## src/rtl/router_output_ctrl_pkg.sv

```systemverilog
// Shared router definitions: default flit width and virtual-channel encoding.
// Used by both the input and the output controllers of the ring router.
package router_pkg;

  localparam int ROUTER_DATA_W = 64;

  typedef logic vc_t;

  localparam vc_t VC_EVEN = 1'b0;
  localparam vc_t VC_ODD  = 1'b1;

  // polarity=1 puts the even VC on the link and lets the switch fill the odd one
  function automatic vc_t txVcOf(input logic polarity);
    return polarity ? VC_EVEN : VC_ODD;
  endfunction

  function automatic vc_t wrVcOf(input logic polarity);
    return polarity ? VC_ODD : VC_EVEN;
  endfunction

endpackage

```

## src/rtl/router_output_ctrl_if.sv

```systemverilog
// Switch-side and link-side handshake bundle of the router output controller.
// master = switch/link environment, slave = the output controller itself.
interface router_output_ctrl_if
  import router_pkg::*;
#(
  parameter int DATA_W = ROUTER_DATA_W
);

  logic              req;
  logic [DATA_W-1:0] di;
  logic              ack;
  logic              so;
  logic              ro;
  logic [DATA_W-1:0] dout;

  modport master (output req, di, ro, input ack, so, dout);
  modport slave  (input req, di, ro, output ack, so, dout);

endinterface

```

## src/rtl/router_output_ctrl_vc_buf.sv

```systemverilog
// One-entry virtual-channel buffer: EMPTY <-> FULL, contents kept after a read.
module router_vc_buf
  import router_pkg::*;
#(
  parameter int DATA_W = ROUTER_DATA_W
) (
  input  logic              clk,
  input  logic              reset,
  input  logic              wr_i,
  input  logic [DATA_W-1:0] di_i,
  input  logic              rd_i,
  output logic              full_o,
  output logic [DATA_W-1:0] dout_o
);

  logic              full_q, full_d;
  logic [DATA_W-1:0] data_q, data_d;

  // Next state: a read empties the slot, a write fills it (never both in practice)
  always_comb begin
    full_d = full_q;
    data_d = data_q;
    if (rd_i) begin
      full_d = 1'b0;
    end
    if (wr_i) begin
      full_d = 1'b1;
      data_d = di_i;
    end
  end

  // State register with synchronous clear
  always_ff @(posedge clk) begin
    if (reset) begin
      full_q <= 1'b0;
      data_q <= '0;
    end else begin
      full_q <= full_d;
      data_q <= data_d;
    end
  end

  assign full_o = full_q;
  assign dout_o = data_q;

endmodule

```

## src/rtl/router_output_ctrl.sv

```systemverilog
// Router output-port controller: two one-entry VC buffers, the switch writes
// one VC while the link drains the other, selected by the global polarity.
// Optional statistics counters are enabled with `define ROUTER_OUT_STATS_EN.
module router_output_ctrl
  import router_pkg::*;
#(
  parameter int DATA_W = ROUTER_DATA_W,
  parameter int CNT_W  = 16
) (
  input  logic                  clk,
  input  logic                  reset,
  input  logic                  polarity,
  router_output_ctrl_if.slave   bus
`ifdef ROUTER_OUT_STATS_EN
  ,
  output logic [CNT_W-1:0]      sent_cnt,
  output logic [CNT_W-1:0]      stall_cnt
`endif
);

  vc_t               txVc;
  vc_t               wrVc;
  logic              fullEven;
  logic              fullOdd;
  logic [DATA_W-1:0] dataEven;
  logic [DATA_W-1:0] dataOdd;
  logic              txFull;
  logic              wrFull;
  logic [DATA_W-1:0] txData;
  logic              accept;
  logic              deliver;
  logic              sendOut;

  assign txVc = txVcOf(polarity);
  assign wrVc = wrVcOf(polarity);

  // Handshake muxing: everything is combinational from buffer state, polarity and req
  always_comb begin
    txFull  = (txVc == VC_EVEN) ? fullEven : fullOdd;
    wrFull  = (wrVc == VC_EVEN) ? fullEven : fullOdd;
    txData  = (txVc == VC_EVEN) ? dataEven : dataOdd;
    accept  = bus.req & ~reset & ~wrFull;
    sendOut = ~reset & txFull;
    deliver = sendOut & bus.ro;
  end

  assign bus.ack  = accept;
  assign bus.so   = sendOut;
  assign bus.dout = reset ? '0 : txData;

  router_vc_buf #(.DATA_W(DATA_W)) uEvenBuf (
    .clk    (clk),
    .reset  (reset),
    .wr_i   (accept & (wrVc == VC_EVEN)),
    .di_i   (bus.di),
    .rd_i   (deliver & (txVc == VC_EVEN)),
    .full_o (fullEven),
    .dout_o (dataEven)
  );

  router_vc_buf #(.DATA_W(DATA_W)) uOddBuf (
    .clk    (clk),
    .reset  (reset),
    .wr_i   (accept & (wrVc == VC_ODD)),
    .di_i   (bus.di),
    .rd_i   (deliver & (txVc == VC_ODD)),
    .full_o (fullOdd),
    .dout_o (dataOdd)
  );

`ifdef ROUTER_OUT_STATS_EN
  logic [CNT_W-1:0] sentCnt_q, sentCnt_d;
  logic [CNT_W-1:0] stallCnt_q, stallCnt_d;

  // Saturating link statistics: delivered flits and back-pressured cycles
  always_comb begin
    sentCnt_d  = sentCnt_q;
    stallCnt_d = stallCnt_q;
    if (deliver && (sentCnt_q != {CNT_W{1'b1}})) begin
      sentCnt_d = sentCnt_q + 1'b1;
    end
    if (sendOut && !bus.ro && (stallCnt_q != {CNT_W{1'b1}})) begin
      stallCnt_d = stallCnt_q + 1'b1;
    end
  end

  // Counter registers, cleared by reset
  always_ff @(posedge clk) begin
    if (reset) begin
      sentCnt_q  <= '0;
      stallCnt_q <= '0;
    end else begin
      sentCnt_q  <= sentCnt_d;
      stallCnt_q <= stallCnt_d;
    end
  end

  assign sent_cnt  = sentCnt_q;
  assign stall_cnt = stallCnt_q;
`endif

endmodule

```

## src/flat_wrapper.sv

```systemverilog
// flat-port wrapper written by rule: the top's interface ports become plain ports
module router_output_ctrl_flat import router_pkg::*;
#(
  parameter int DATA_W = ROUTER_DATA_W,
  parameter int CNT_W  = 16
)
  (clk, reset, polarity, bus_req, bus_di, bus_ro, bus_ack, bus_so, bus_dout);
  router_output_ctrl_if #(.DATA_W(DATA_W)) bus_i ();
  input  logic clk;
  input  logic reset;
  input  logic polarity;
  input wire logic [$bits(bus_i.req)-1:0] bus_req;
  input wire logic [$bits(bus_i.di)-1:0] bus_di;
  input wire logic [$bits(bus_i.ro)-1:0] bus_ro;
  output wire logic [$bits(bus_i.ack)-1:0] bus_ack;
  output wire logic [$bits(bus_i.so)-1:0] bus_so;
  output wire logic [$bits(bus_i.dout)-1:0] bus_dout;
  assign bus_i.req = bus_req;
  assign bus_i.di = bus_di;
  assign bus_i.ro = bus_ro;
  assign bus_ack = bus_i.ack;
  assign bus_so = bus_i.so;
  assign bus_dout = bus_i.dout;
  router_output_ctrl #(.DATA_W(DATA_W), .CNT_W(CNT_W)) u_core (.clk(clk), .reset(reset), .polarity(polarity), .bus(bus_i));
endmodule
```

## config.mk

```make
export PLATFORM = asap7
export DESIGN_NAME = router_output_ctrl_flat
export DESIGN_NICKNAME = d
export VERILOG_FILES = /design/src/rtl/router_output_ctrl_pkg.sv /design/src/rtl/router_output_ctrl_if.sv /design/src/rtl/router_output_ctrl_vc_buf.sv /design/src/rtl/router_output_ctrl.sv /design/src/flat_wrapper.sv
export SDC_FILE = /design/constraint.sdc
export NUM_CORES = 1
export LEC_CHECK = 0
export BUFFER_PORTS_ARGS = -buffer_cell BUFx2_ASAP7_75t_R
export CELL_PAD_IN_SITES_DETAIL_PLACEMENT = 0
export CELL_PAD_IN_SITES_GLOBAL_PLACEMENT = 1
export CORE_MARGIN = 1
export CORE_UTILIZATION = 40
export CORNER = BC
export CTS_BUF_LIST = BUFx8_ASAP7_75t_R BUFx16f_ASAP7_75t_R
export DETAILED_ROUTE_END_ITERATION = 10
export PLACE_DENSITY = 0.8
export SLEW_MARGIN = 10
export SYNTH_ARGS = -nofsm -noshare
export SYNTH_HDL_FRONTEND = slang
export SYNTH_SLANG_ARGS = --single-unit
```

## constraint.sdc

```tcl
# times in ps, capacitances in fF
create_clock -name clk -period 370 [get_ports clk]
set_input_delay 18.5 -clock clk [delete_from_list [all_inputs] [get_ports clk]]
set_output_delay 18.5 -clock clk [all_outputs]
set_load 0.5 [all_outputs]
```

==> results.py, run 1 <==
metrics = {
    "run_status": {
        "outcome": "finished with violations",
        "violations": "hold timing",
    },
    "synthesis": {
        "yosysSeqAreaShare": 0.3912,
        "post_synth.cell_area_avg_um2": 0.1313,
        "syn_inst": 738,
        "ys_top_cells_by_count": "DFFHQNx1, INVx1, NAND2x1",
        "syn_area_um2": 96.90,
        "synthTopCellsByArea": "DFFHQNx1, OA211x2, NAND2x1",
        "yosys.area.top_type_share": 0.3912,
        "synth_nets": 807,
        "yosys.area.top_type": "DFFHQNx1",
        "async_flop_share": 0,
        "yosys_register_bits": 130,
        "synth_cell_types": 20,
        "synth-main-ff-cell": "DFFHQNx1",
        "yosys_warnings": 1,
    },
    "drt": {
        "route.detailed.drc": 0,
        "drtPass1Iterations": 3,
        "drtIter0Drc": 149,
        "post_drt_wl_per_cell_um": 1.898,
        "drt.antenna.violating_nets": 0,
        "vias": 7259,
        "routed_wl_um": 2046,
        "vias_per_cell": 6.734,
    },
    "job": {
        "max_cap_violations": 0,
    },
    "clock_network": {
        "clkLatencyLatePin_ps": 61,
        "cts_resized": 0,
        "cts-htree-levels": 4,
        "clockBufferDepth": 2,
        "clkSinkCount": 130,
        "cts_tree": "done",
        "path_clk_slew_ps": 9,
        "holdBufCountCts": 129,
        "cts_setup_buffers": 0,
        "root_buffer": "BUFx8",
        "numCtsBuffers": 17,
    },
    "die": {
        "rows": 57,
        "initial_core_util": 0.4063,
        "die_width_um": 17.56,
        "io_pins": 135,
        "die_area_um2": 308.5,
        "die_height_um": 17.56,
        "core_um2": 238.5,
    },
    "global_routing": {
        "overflow": 0,
        "grt_pass1_wl_um": 3288,
        "track_usage": 0.08232,
        "grt_max_degree": 107,
        "grt_pass1_vias": 7008,
    },
    "timing": {
        "timing.final.crit_period_ps": 296.9,
        "final.setup.tns_ps": 0,
        "skew_ps": 7.843,
        "max_freq_ghz": 3.369,
        "holdWs_ps": -1.641,
        "drv_slew": 0,
        "relSlewSlack": 0.1454,
        "rsz0062_at_grt": "no",
        "hold_viol_final": 1,
        "tightest_slew_ps": 273.5,
        "setup_viol_count_final": 0,
        "final.period_utilization": 0.8023,
    },
    "placement": {
        "io_buffer_count": 134,
        "dpl.hpwl_um": 1142,
        "place_congestion": 0.5217,
        "dp.cells": 917,
    },
    "cells_and_area": {
        "nets": 1020,
        "drive_gt1_frac": 0.4564,
        "fin_util": 0.5011,
        "regArea_um2": 37.92,
        "fillers": 1282,
        "syn_to_final_growth_pct": 23.35,
        "diodes": 0,
        "multiInputGateArea_um2": 45.36,
        "instances_no_fill": 1078,
    },
    "setup_path": {
        "critPathRequiredTime_ps": 352,
        "crit_buf_inv": 3,
        "path_class": "in2out",
        "crit_chain": "BUFx3, BUFx6f, AND2x2, AO21x1, AND3x1, BUFx2",
        "cp.arrival_ps": 278,
        "slowest_delay_ps": 46,
        "crit_path_max_fanout": 90,
        "worstSetupEndpointType": "primary output",
        "cp-start-kind": "input port",
        "cpLargestDelayFamily": "buffers and inverters",
        "critPathSlowestCell": "AND2x2",
    },
    "power_and_ir_drop": {
        "vdd_drop_max_mv": 4.870,
        "total_power_mw": 1.603,
        "power_leakage_nw": 68.74,
        "power_density_nw_per_um2": 13410,
    },
    "min_path": {
        "hp-class": "in2reg",
    },
}
-- registers in the layout, summed over array words and instances, names as in the netlist --
signal,cells
u_core.uOddBuf.full_o,1
u_core.uEvenBuf.full_o,1
u_core.uOddBuf.dout_o,64
u_core.uEvenBuf.dout_o,64
-- per-stage QoR --
| step | setup slack [ps] | hold slack, ps | area, um2 |
|---|---|---|---|
| detailed placement | 116.1 | 40.89 | 103.3 |
| CTS | 126.9 | 0.8512 | 119.5 |
| global placement | 115.3 | 40.73 | 103.3 |
| finish | 73.14 | -1.641 | 119.5 |
| global route | 69.18 | 0.3349 | 119.5 |
| floorplan | 216.1 | 28.08 | 96.90 |
-- final timing paths --
| path | from | end | slack (ps) | depth (start not counted) |
|---|---|---|---|---|
| setup / recovery | polarity | bus_ack | 73 | 6 |
| setup reg to reg | u_core.uOddBuf.full_o$_SDFFE_PP0P_ | u_core.uOddBuf.dout_o[55]$_SDFFE_PP0P_ | 121 | 4 |
| hold / removal | bus_req | u_core.uOddBuf.full_o$_SDFFE_PP0P_ | -2 | 3 |
| hold reg to reg | u_core.uEvenBuf.dout_o[21]$_SDFFE_PP0P_ | u_core.uEvenBuf.dout_o[21]$_SDFFE_PP0P_ | 42 | 1 |
-- layout make-up --
class	count	area share
Timing Repair Buffer	272	0.1696
Inverter	132	0.04867
Clock buffer	21	0.05148
Multi-Input combinational cell	398	0.3795
Clock inverter	11	0.005733
Sequential cell	130	0.3173
Tap cell	114	0.02781
-- metal layers --
metal	vias up	GRT usage	wire [um]
M1	2963	-	-
M2	3892	0.1915	853
M3	311	0.1578	965
M4	93	0.02630	149
M5	0	0.02735	78
M6	0	0	0
M7	-	0	0
-- cells by family (layout without fill, tap and decap cells) --
family	after synthesis	count (layout)	synth area share
AO/OA/AOI/OAI	198	198	0.2755
buffers and inverters	210	436	0.1408
flip-flops	130	130	0.3912
AND/OR/NAND/NOR	200	200	0.1924
-- worst register-to-register path, stage delays in order, from the launching register on --
cell and delay, ps:
DFFHQNx1 55, NAND3x2 12, BUFx6f 27, NAND2x1 117
OA211x2 24
-- where the power goes --
part	internal (mW)	switching, mW	leakage (nW)
Combinational	0.137	0.116	41.0
Clock	0.485	0.254	6.56
Sequential	0.582	0.0288	21.1
-- layout by cell type (no fill, tap or decap) --
| cell type | count |
|---|---|
| BUFx6f | 5 |
| DFFHQNx2 | 1 |
| AOI21x1 | 1 |
| DFFHQNx1 | 129 |
| OA21x2 | 1 |
| BUFx2 | 262 |
| AND3x1 | 1 |
| OR3x2 | 1 |
| AOI211x1 | 64 |
| NOR2x1 | 1 |
| AO21x1 | 4 |
| OA211x2 | 128 |
| AND2x2 | 2 |
| NAND2x1 | 129 |
| INVx1 | 130 |
| BUFx8 | 4 |
| AND4x1 | 65 |
| NAND3x2 | 1 |
| BUFx16f | 17 |
| INVx2 | 9 |
| INVx3 | 4 |
| BUFx3 | 5 |
(Power assumes the default switching activity.)
==> inputs of run 2 (changes only) <==
ABC_AREA = 1   (was default)
PLACE_DENSITY = 0.81   (was 0.8)
clock period = 250 ps   (was 370 ps; I/O delays follow)
==> results.py, run 2 <==
metrics = {
    "run_status": {
        "outcome": "complete, no violations",
    },
    "timing": {
        "drv_slew": 0,
        "postLayoutSetupSlackWorst_ps": 14.86,
        "setup_viol_count_final": 0,
        "skew_ps": 5.313,
        "hold_viol_final": 0,
        "timing.final.crit_period_ps": 235.1,
        "max_freq_ghz": 4.253,
        "rsz0062_at_grt": "no",
        "tightest_slew_ps": 317.1,
        "final.period_utilization": 0.9406,
        "relSlewSlack": 0.008981,
        "final.setup.tns_ps": 0,
    },
    "cells_and_area": {
        "diodes": 0,
        "fin_util": 0.5293,
        "multiInputGateArea_um2": 65.33,
        "drive_gt1_frac": 0.4641,
        "instances_no_fill": 1350,
        "fillers": 1357,
        "nets": 1284,
        "layout_common_cells": "BUFx2, AOI21x1, INVx1, OAI21x1, DFFHQNx1",
        "final_common_cell": "BUFx2",
        "final_cell_area_um2": 150.7,
        "syn_to_final_growth_pct": 29.50,
        "regArea_um2": 37.91,
    },
    "drt": {
        "vias_per_cell": 6.511,
        "drtIter0Drc": 217,
        "vias": 8790,
        "route.detailed.drc": 0,
        "drtPass1Iterations": 2,
        "post_drt_wl_per_cell_um": 1.736,
        "drt.antenna.violating_nets": 0,
        "routed_wl_um": 2343,
    },
    "synthesis": {
        "synth_nets": 951,
        "yosys_warnings": 1,
        "yosysSeqAreaShare": 0.3257,
        "synth_cell_types": 18,
        "async_flop_share": 0,
        "yosysMostFrequentCell": "AOI21x1",
        "yosys.area.top_type_share": 0.3257,
        "syn_area_um2": 116.4,
        "synth-main-ff-cell": "DFFHQNx1",
        "yosys_register_bits": 130,
        "syn_inst": 882,
        "yosys.area.top_type": "DFFHQNx1",
        "synthTopCellsByArea": "DFFHQNx1, NAND3x1, AOI21x1",
        "post_synth.cell_area_avg_um2": 0.1320,
        "ys_top_cells_by_count": "AOI21x1, DFFHQNx1, OAI21x1",
    },
    "power_and_ir_drop": {
        "power.internal_mw": 1.804,
        "combPwrFrac": 0.183,
        "power_leakage_nw": 96.46,
        "p_sw_mw": 0.6527,
        "power.share.switching": 0.2657,
        "seqPwrFrac": 0.340,
        "p_clk_frac": 0.477,
        "power_density_nw_per_um2": 16300,
        "vdd_drop_max_mv": 8.414,
    },
    "setup_path": {
        "crit_path_max_fanout": 38,
        "r2r-start": "u_core.uEvenBuf.full_o$_SDFFE_PP0P_",
        "path_class": "reg2out",
        "slowest_delay_ps": 47,
        "cpLargestDelayFamily": "buffers and inverters",
        "setup.worst_path.start": "u_core.uEvenBuf.full_o$_SDFFE_PP0P_",
        "cp.arrival_ps": 223,
        "crit_chain": "NOR2x1, NOR3x2, BUFx6f, BUFx2",
        "crit_buf_inv": 2,
        "critPathSlowestCell": "DFFHQNx1",
        "critPathRequiredTime_ps": 238,
        "cp-start-kind": "flip-flop",
        "worstSetupEndpointType": "primary output",
    },
    "placement": {
        "dp.cells": 1069,
        "dpl.hpwl_um": 1360,
        "place_area_um2": 125.3,
        "place_congestion": 0.5283,
        "place_ws_ps": 45.72,
        "io_buffer_count": 134,
    },
    "die": {
        "rows": 62,
        "io_pins": 135,
        "core_um2": 284.7,
        "initial_core_util": 0.4088,
        "die_height_um": 19.06,
        "die_area_um2": 363.2,
        "die_width_um": 19.06,
    },
    "clock_network": {
        "cts-htree-levels": 4,
        "clkSinkCount": 130,
        "path_clk_slew_ps": 10,
        "cts_tree": "done",
        "root_buffer": "BUFx8",
        "clkLatencyLatePin_ps": 57,
        "cts_setup_buffers": 0,
        "numCtsBuffers": 17,
        "clockBufferDepth": 2,
        "cts_resized": 0,
    },
    "global_routing": {
        "overflow": 0,
        "track_usage": 0.08016,
        "grt_pass1_vias": 8250,
        "grt_pass1_wl_um": 3834,
        "grt_max_degree": 82,
    },
    "job": {
        "max_cap_violations": 0,
    },
    "min_path": {
        "hp-class": "in2reg",
        "min_from": "bus_di[43]",
    },
}
## run 2: changes by cell type after synthesis, sizes merged, moves of 64 or more
| cell | delta |
|---|---|
| AOI21 | +130 |
| OAI21 | +130 |
| NAND3 | +128 |
| OA211 | -128 |
| OA21 | +127 |
| NAND2 | -124 |
| AND4 | -65 |
| AOI211 | -64 |
## run 2: worst paths after layout
check / end / slack [ps] / cells past startpoint
setup / recovery: bus_ack / 15 / 4
hold / removal: u_core.uOddBuf.dout_o[43]$_SDFFE_PP0P_ / 2 / 5
setup reg to reg: u_core.uOddBuf.dout_o[50]$_SDFFE_PP0P_ / 25 / 7
hold reg to reg: u_core.uOddBuf.full_o$_SDFFE_PP0P_ / 43 / 1
## run 2: through the flow
| stage | power (mW) | hold WS, ps |
|---|---|---|
| detailed placement | 1.232 | 35.46 |
| finish | 2.456 | 2.463 |
| CTS | 2.457 | -25.48 |
| global route | 2.516 | 0.5562 |
| global placement | 1.231 | 35.16 |
| floorplan | 1.152 | 18.99 |
## run 2: metal layers
| layer | share of wire | routed length, um | vias to the layer above | GRT usage |
|---|---|---|---|---|
| M1 | - | - | 3615 | - |
| M2 | 0.39 | 904 | 4770 | 0.1709 |
| M3 | 0.51 | 1202 | 302 | 0.1669 |
| M4 | 0.059 | 138 | 103 | 0.02286 |
| M5 | 0.042 | 98 | 0 | 0.02920 |
| M6 | 0 | 0 | 0 | 0 |
| M7 | 0 | 0 | - | 0 |
## run 2: area by class of cell
class / instances / share of cell area
Multi-Input combinational cell: 528 / 0.4334
Timing Repair Buffer: 407 / 0.2044
Tap cell: 124 / 0.02399
Sequential cell: 130 / 0.2515
Inverter: 131 / 0.03860
Clock buffer: 22 / 0.04488
Clock inverter: 8 / 0.003192
## run 2: kinds of logic after synthesis
family | after synthesis | synth area share
compound gates | 389 | 0.3738
flops | 130 | 0.3257
buf+inv | 224 | 0.1146
simple gates | 139 | 0.1859
## run 2: what timing repair did
action / CTS / global route
endpoints found under the hold margin: 130 / 21
hold buffers: 221 / 31
setup endpoints to repair: 0 / 1
## run 2: worst register-to-register path: cells and delay by family (launching register included)
kind	cells	stage delay [ps]
buffers and inverters	3	106
and+or+nand+nor	3	51
DFF	1	48
AOI/OAI and AO/OA	1	8
## run 2: power groups by stage
| stage | combinational, mW | sequential (mW) | clock [mW] |
|---|---|---|---|
| after global placement | 0.375 | 0.856 | 0 |
| after global routing | 0.470 | 0.835 | 1.21 |
| final | 0.450 | 0.835 | 1.17 |
| after CTS | 0.440 | 0.836 | 1.18 |
| after detailed placement | 0.375 | 0.857 | 0 |
| after floorplan | 0.296 | 0.856 | 0 |
==> inputs of run 3 (changes only) <==
CORE_UTILIZATION = 42   (was 40)
PLACE_DENSITY = 0.84   (was 0.81)
==> results.py, run 3 (synthesis results as in run 2) <==
metrics = {
    "run_status": {
        "outcome": "finished with violations",
        "violations": "hold timing",
    },
    "die": {
        "core_um2": 273.0,
        "io_pins": 135,
        "die_width_um": 18.65,
        "die_area_um2": 347.7,
        "die_height_um": 18.65,
        "rows": 61,
        "initial_core_util": 0.4263,
    },
    "power_and_ir_drop": {
        "p_clk_frac": 0.483,
        "vdd_drop_max_mv": 8.759,
        "combPwrFrac": 0.181,
        "power.share.switching": 0.2695,
        "p_sw_mw": 0.6678,
        "seqPwrFrac": 0.337,
        "power_density_nw_per_um2": 16450,
        "power.internal_mw": 1.810,
        "power_leakage_nw": 96.81,
    },
    "job": {
        "max_cap_violations": 0,
    },
    "cells_and_area": {
        "multiInputGateArea_um2": 65.33,
        "instances_no_fill": 1343,
        "layout_common_cells": "BUFx2, AOI21x1, OAI21x1, DFFHQNx1",
        "diodes": 0,
        "syn_to_final_growth_pct": 29.43,
        "fillers": 1376,
        "nets": 1277,
        "final_common_cell": "BUFx2",
        "drive_gt1_frac": 0.4627,
        "regArea_um2": 37.91,
    },
    "clock_network": {
        "clockBufferDepth": 2,
        "clkLatencyLatePin_ps": 59,
        "holdBufCountCts": 221,
        "root_buffer": "BUFx8",
        "path_clk_slew_ps": 10,
        "cts_setup_buffers": 0,
        "cts_resized": 0,
        "cts-htree-levels": 4,
        "clkSinkCount": 130,
        "cts_tree": "done",
        "numCtsBuffers": 17,
    },
    "setup_path": {
        "crit_buf_inv": 2,
        "crit_chain": "NOR2x1, NOR3x2, BUFx6f, BUFx2",
        "crit_path_max_fanout": 31,
        "setup.worst_path.start": "u_core.uEvenBuf.full_o$_SDFFE_PP0P_",
        "critPathSlowestCell": "DFFHQNx1",
        "cp-start-kind": "flip-flop",
        "critPathRequiredTime_ps": 238,
        "cp.arrival_ps": 218,
        "r2r-start": "u_core.uEvenBuf.full_o$_SDFFE_PP0P_",
        "cpLargestDelayFamily": "buffers and inverters",
        "rrSetupSlack_ps": 40,
        "path_class": "reg2out",
        "worstSetupEndpointType": "primary output",
        "slowest_delay_ps": 47,
    },
    "drt": {
        "drtIter0Drc": 179,
        "vias": 8770,
        "drt.antenna.violating_nets": 0,
        "vias_per_cell": 6.530,
        "drtPass1Iterations": 4,
        "m4_length_um": 143,
        "post_drt_wl_per_cell_um": 1.707,
        "routed_wl_um": 2292,
        "wirelength_m2_um": 884,
        "dr_wl_m3_um": 1183,
        "route.detailed.drc": 0,
    },
    "placement": {
        "dp.cells": 1068,
        "dpl.hpwl_um": 1343,
        "place_congestion": 0.5134,
        "io_buffer_count": 134,
    },
    "timing": {
        "max_freq_ghz": 4.340,
        "drv_slew": 0,
        "final.period_utilization": 0.9217,
        "setup_viol_count_final": 0,
        "relSlewSlack": 0.2522,
        "rsz0062_at_grt": "no",
        "skew_ps": 4.757,
        "final.setup.tns_ps": 0,
        "hold_viol_final": 15,
        "holdWs_ps": -3.103,
        "timing.final.crit_period_ps": 230.4,
        "tightest_slew_ps": 239.3,
    },
    "global_routing": {
        "overflow": 0,
        "grt_max_degree": 75,
        "track_usage": 0.08177,
        "grt_pass1_vias": 8508,
        "grt_pass1_wl_um": 3804,
    },
    "min_path": {
        "min_from": "reset",
        "hp-class": "in2reg",
    },
}
## run 3: cell types whose count changed in the layout (fill, tap and decap cells not counted), sizes merged
cell  delta
BUF      -6
INV      +1
## run 3: final cells by class
class	count	share of cell area
inverters	131	0.03862
clock buffers	23	0.04510
well taps	122	0.02362
multi-input cells	528	0.4337
repair buffers	400	0.2025
flip-flops and latches	130	0.2516
clock inverters	9	0.004839
## run 3: per-layer routing
layer | vias up | track usage | part of all wire
M2 | 4745 | 0.1770 | 0.39
M1 | 3603 | - | -
M7 | - | 0 | 0
M6 | 0 | 0 | 0
M4 | 93 | 0.02118 | 0.062
M5 | 0 | 0.02251 | 0.035
M3 | 329 | 0.1759 | 0.52
## run 3: power by group through the flow
stage,clock network [mW],logic [mW],registers [mW]
after floorplan,0,0.296,0.856
after global placement,0,0.374,0.856
after detailed placement,0,0.375,0.856
after CTS,1.20,0.440,0.835
after global routing,1.23,0.467,0.834
final,1.20,0.447,0.834
## run 3: path summary, 6_finish.rpt
check | cells after the start | to
min | 3 | u_core.uOddBuf.dout_o[63]$_SDFFE_PP0P_
max reg2reg | 7 | u_core.uEvenBuf.dout_o[15]$_SDFFE_PP0P_
min reg2reg | 1 | u_core.uOddBuf.full_o$_SDFFE_PP0P_
max | 4 | bus_ack
## run 3: stage by stage
step / util / total power, mW / setup WS [ps] / hold slack [ps] / area (um2)
floorplan: - / 1.152 / 89.93 / 18.99 / 116.4
global placement: 0.4593 / 1.231 / 59.52 / 35.30 / 125.4
detailed placement: 0.4593 / 1.231 / 58.73 / 35.58 / 125.4
CTS: 0.5458 / 2.479 / 20.89 / -24.76 / 149.0
global route: 0.5517 / 2.531 / 13.02 / 0.01972 / 150.6
finish: 0.5517 / 2.477 / 19.57 / -3.103 / 150.6
## run 3: worst min-delay path, stage by stage
cell and delay [ps]:
BUFx4 17, BUFx6f 22, AOI21x1 11
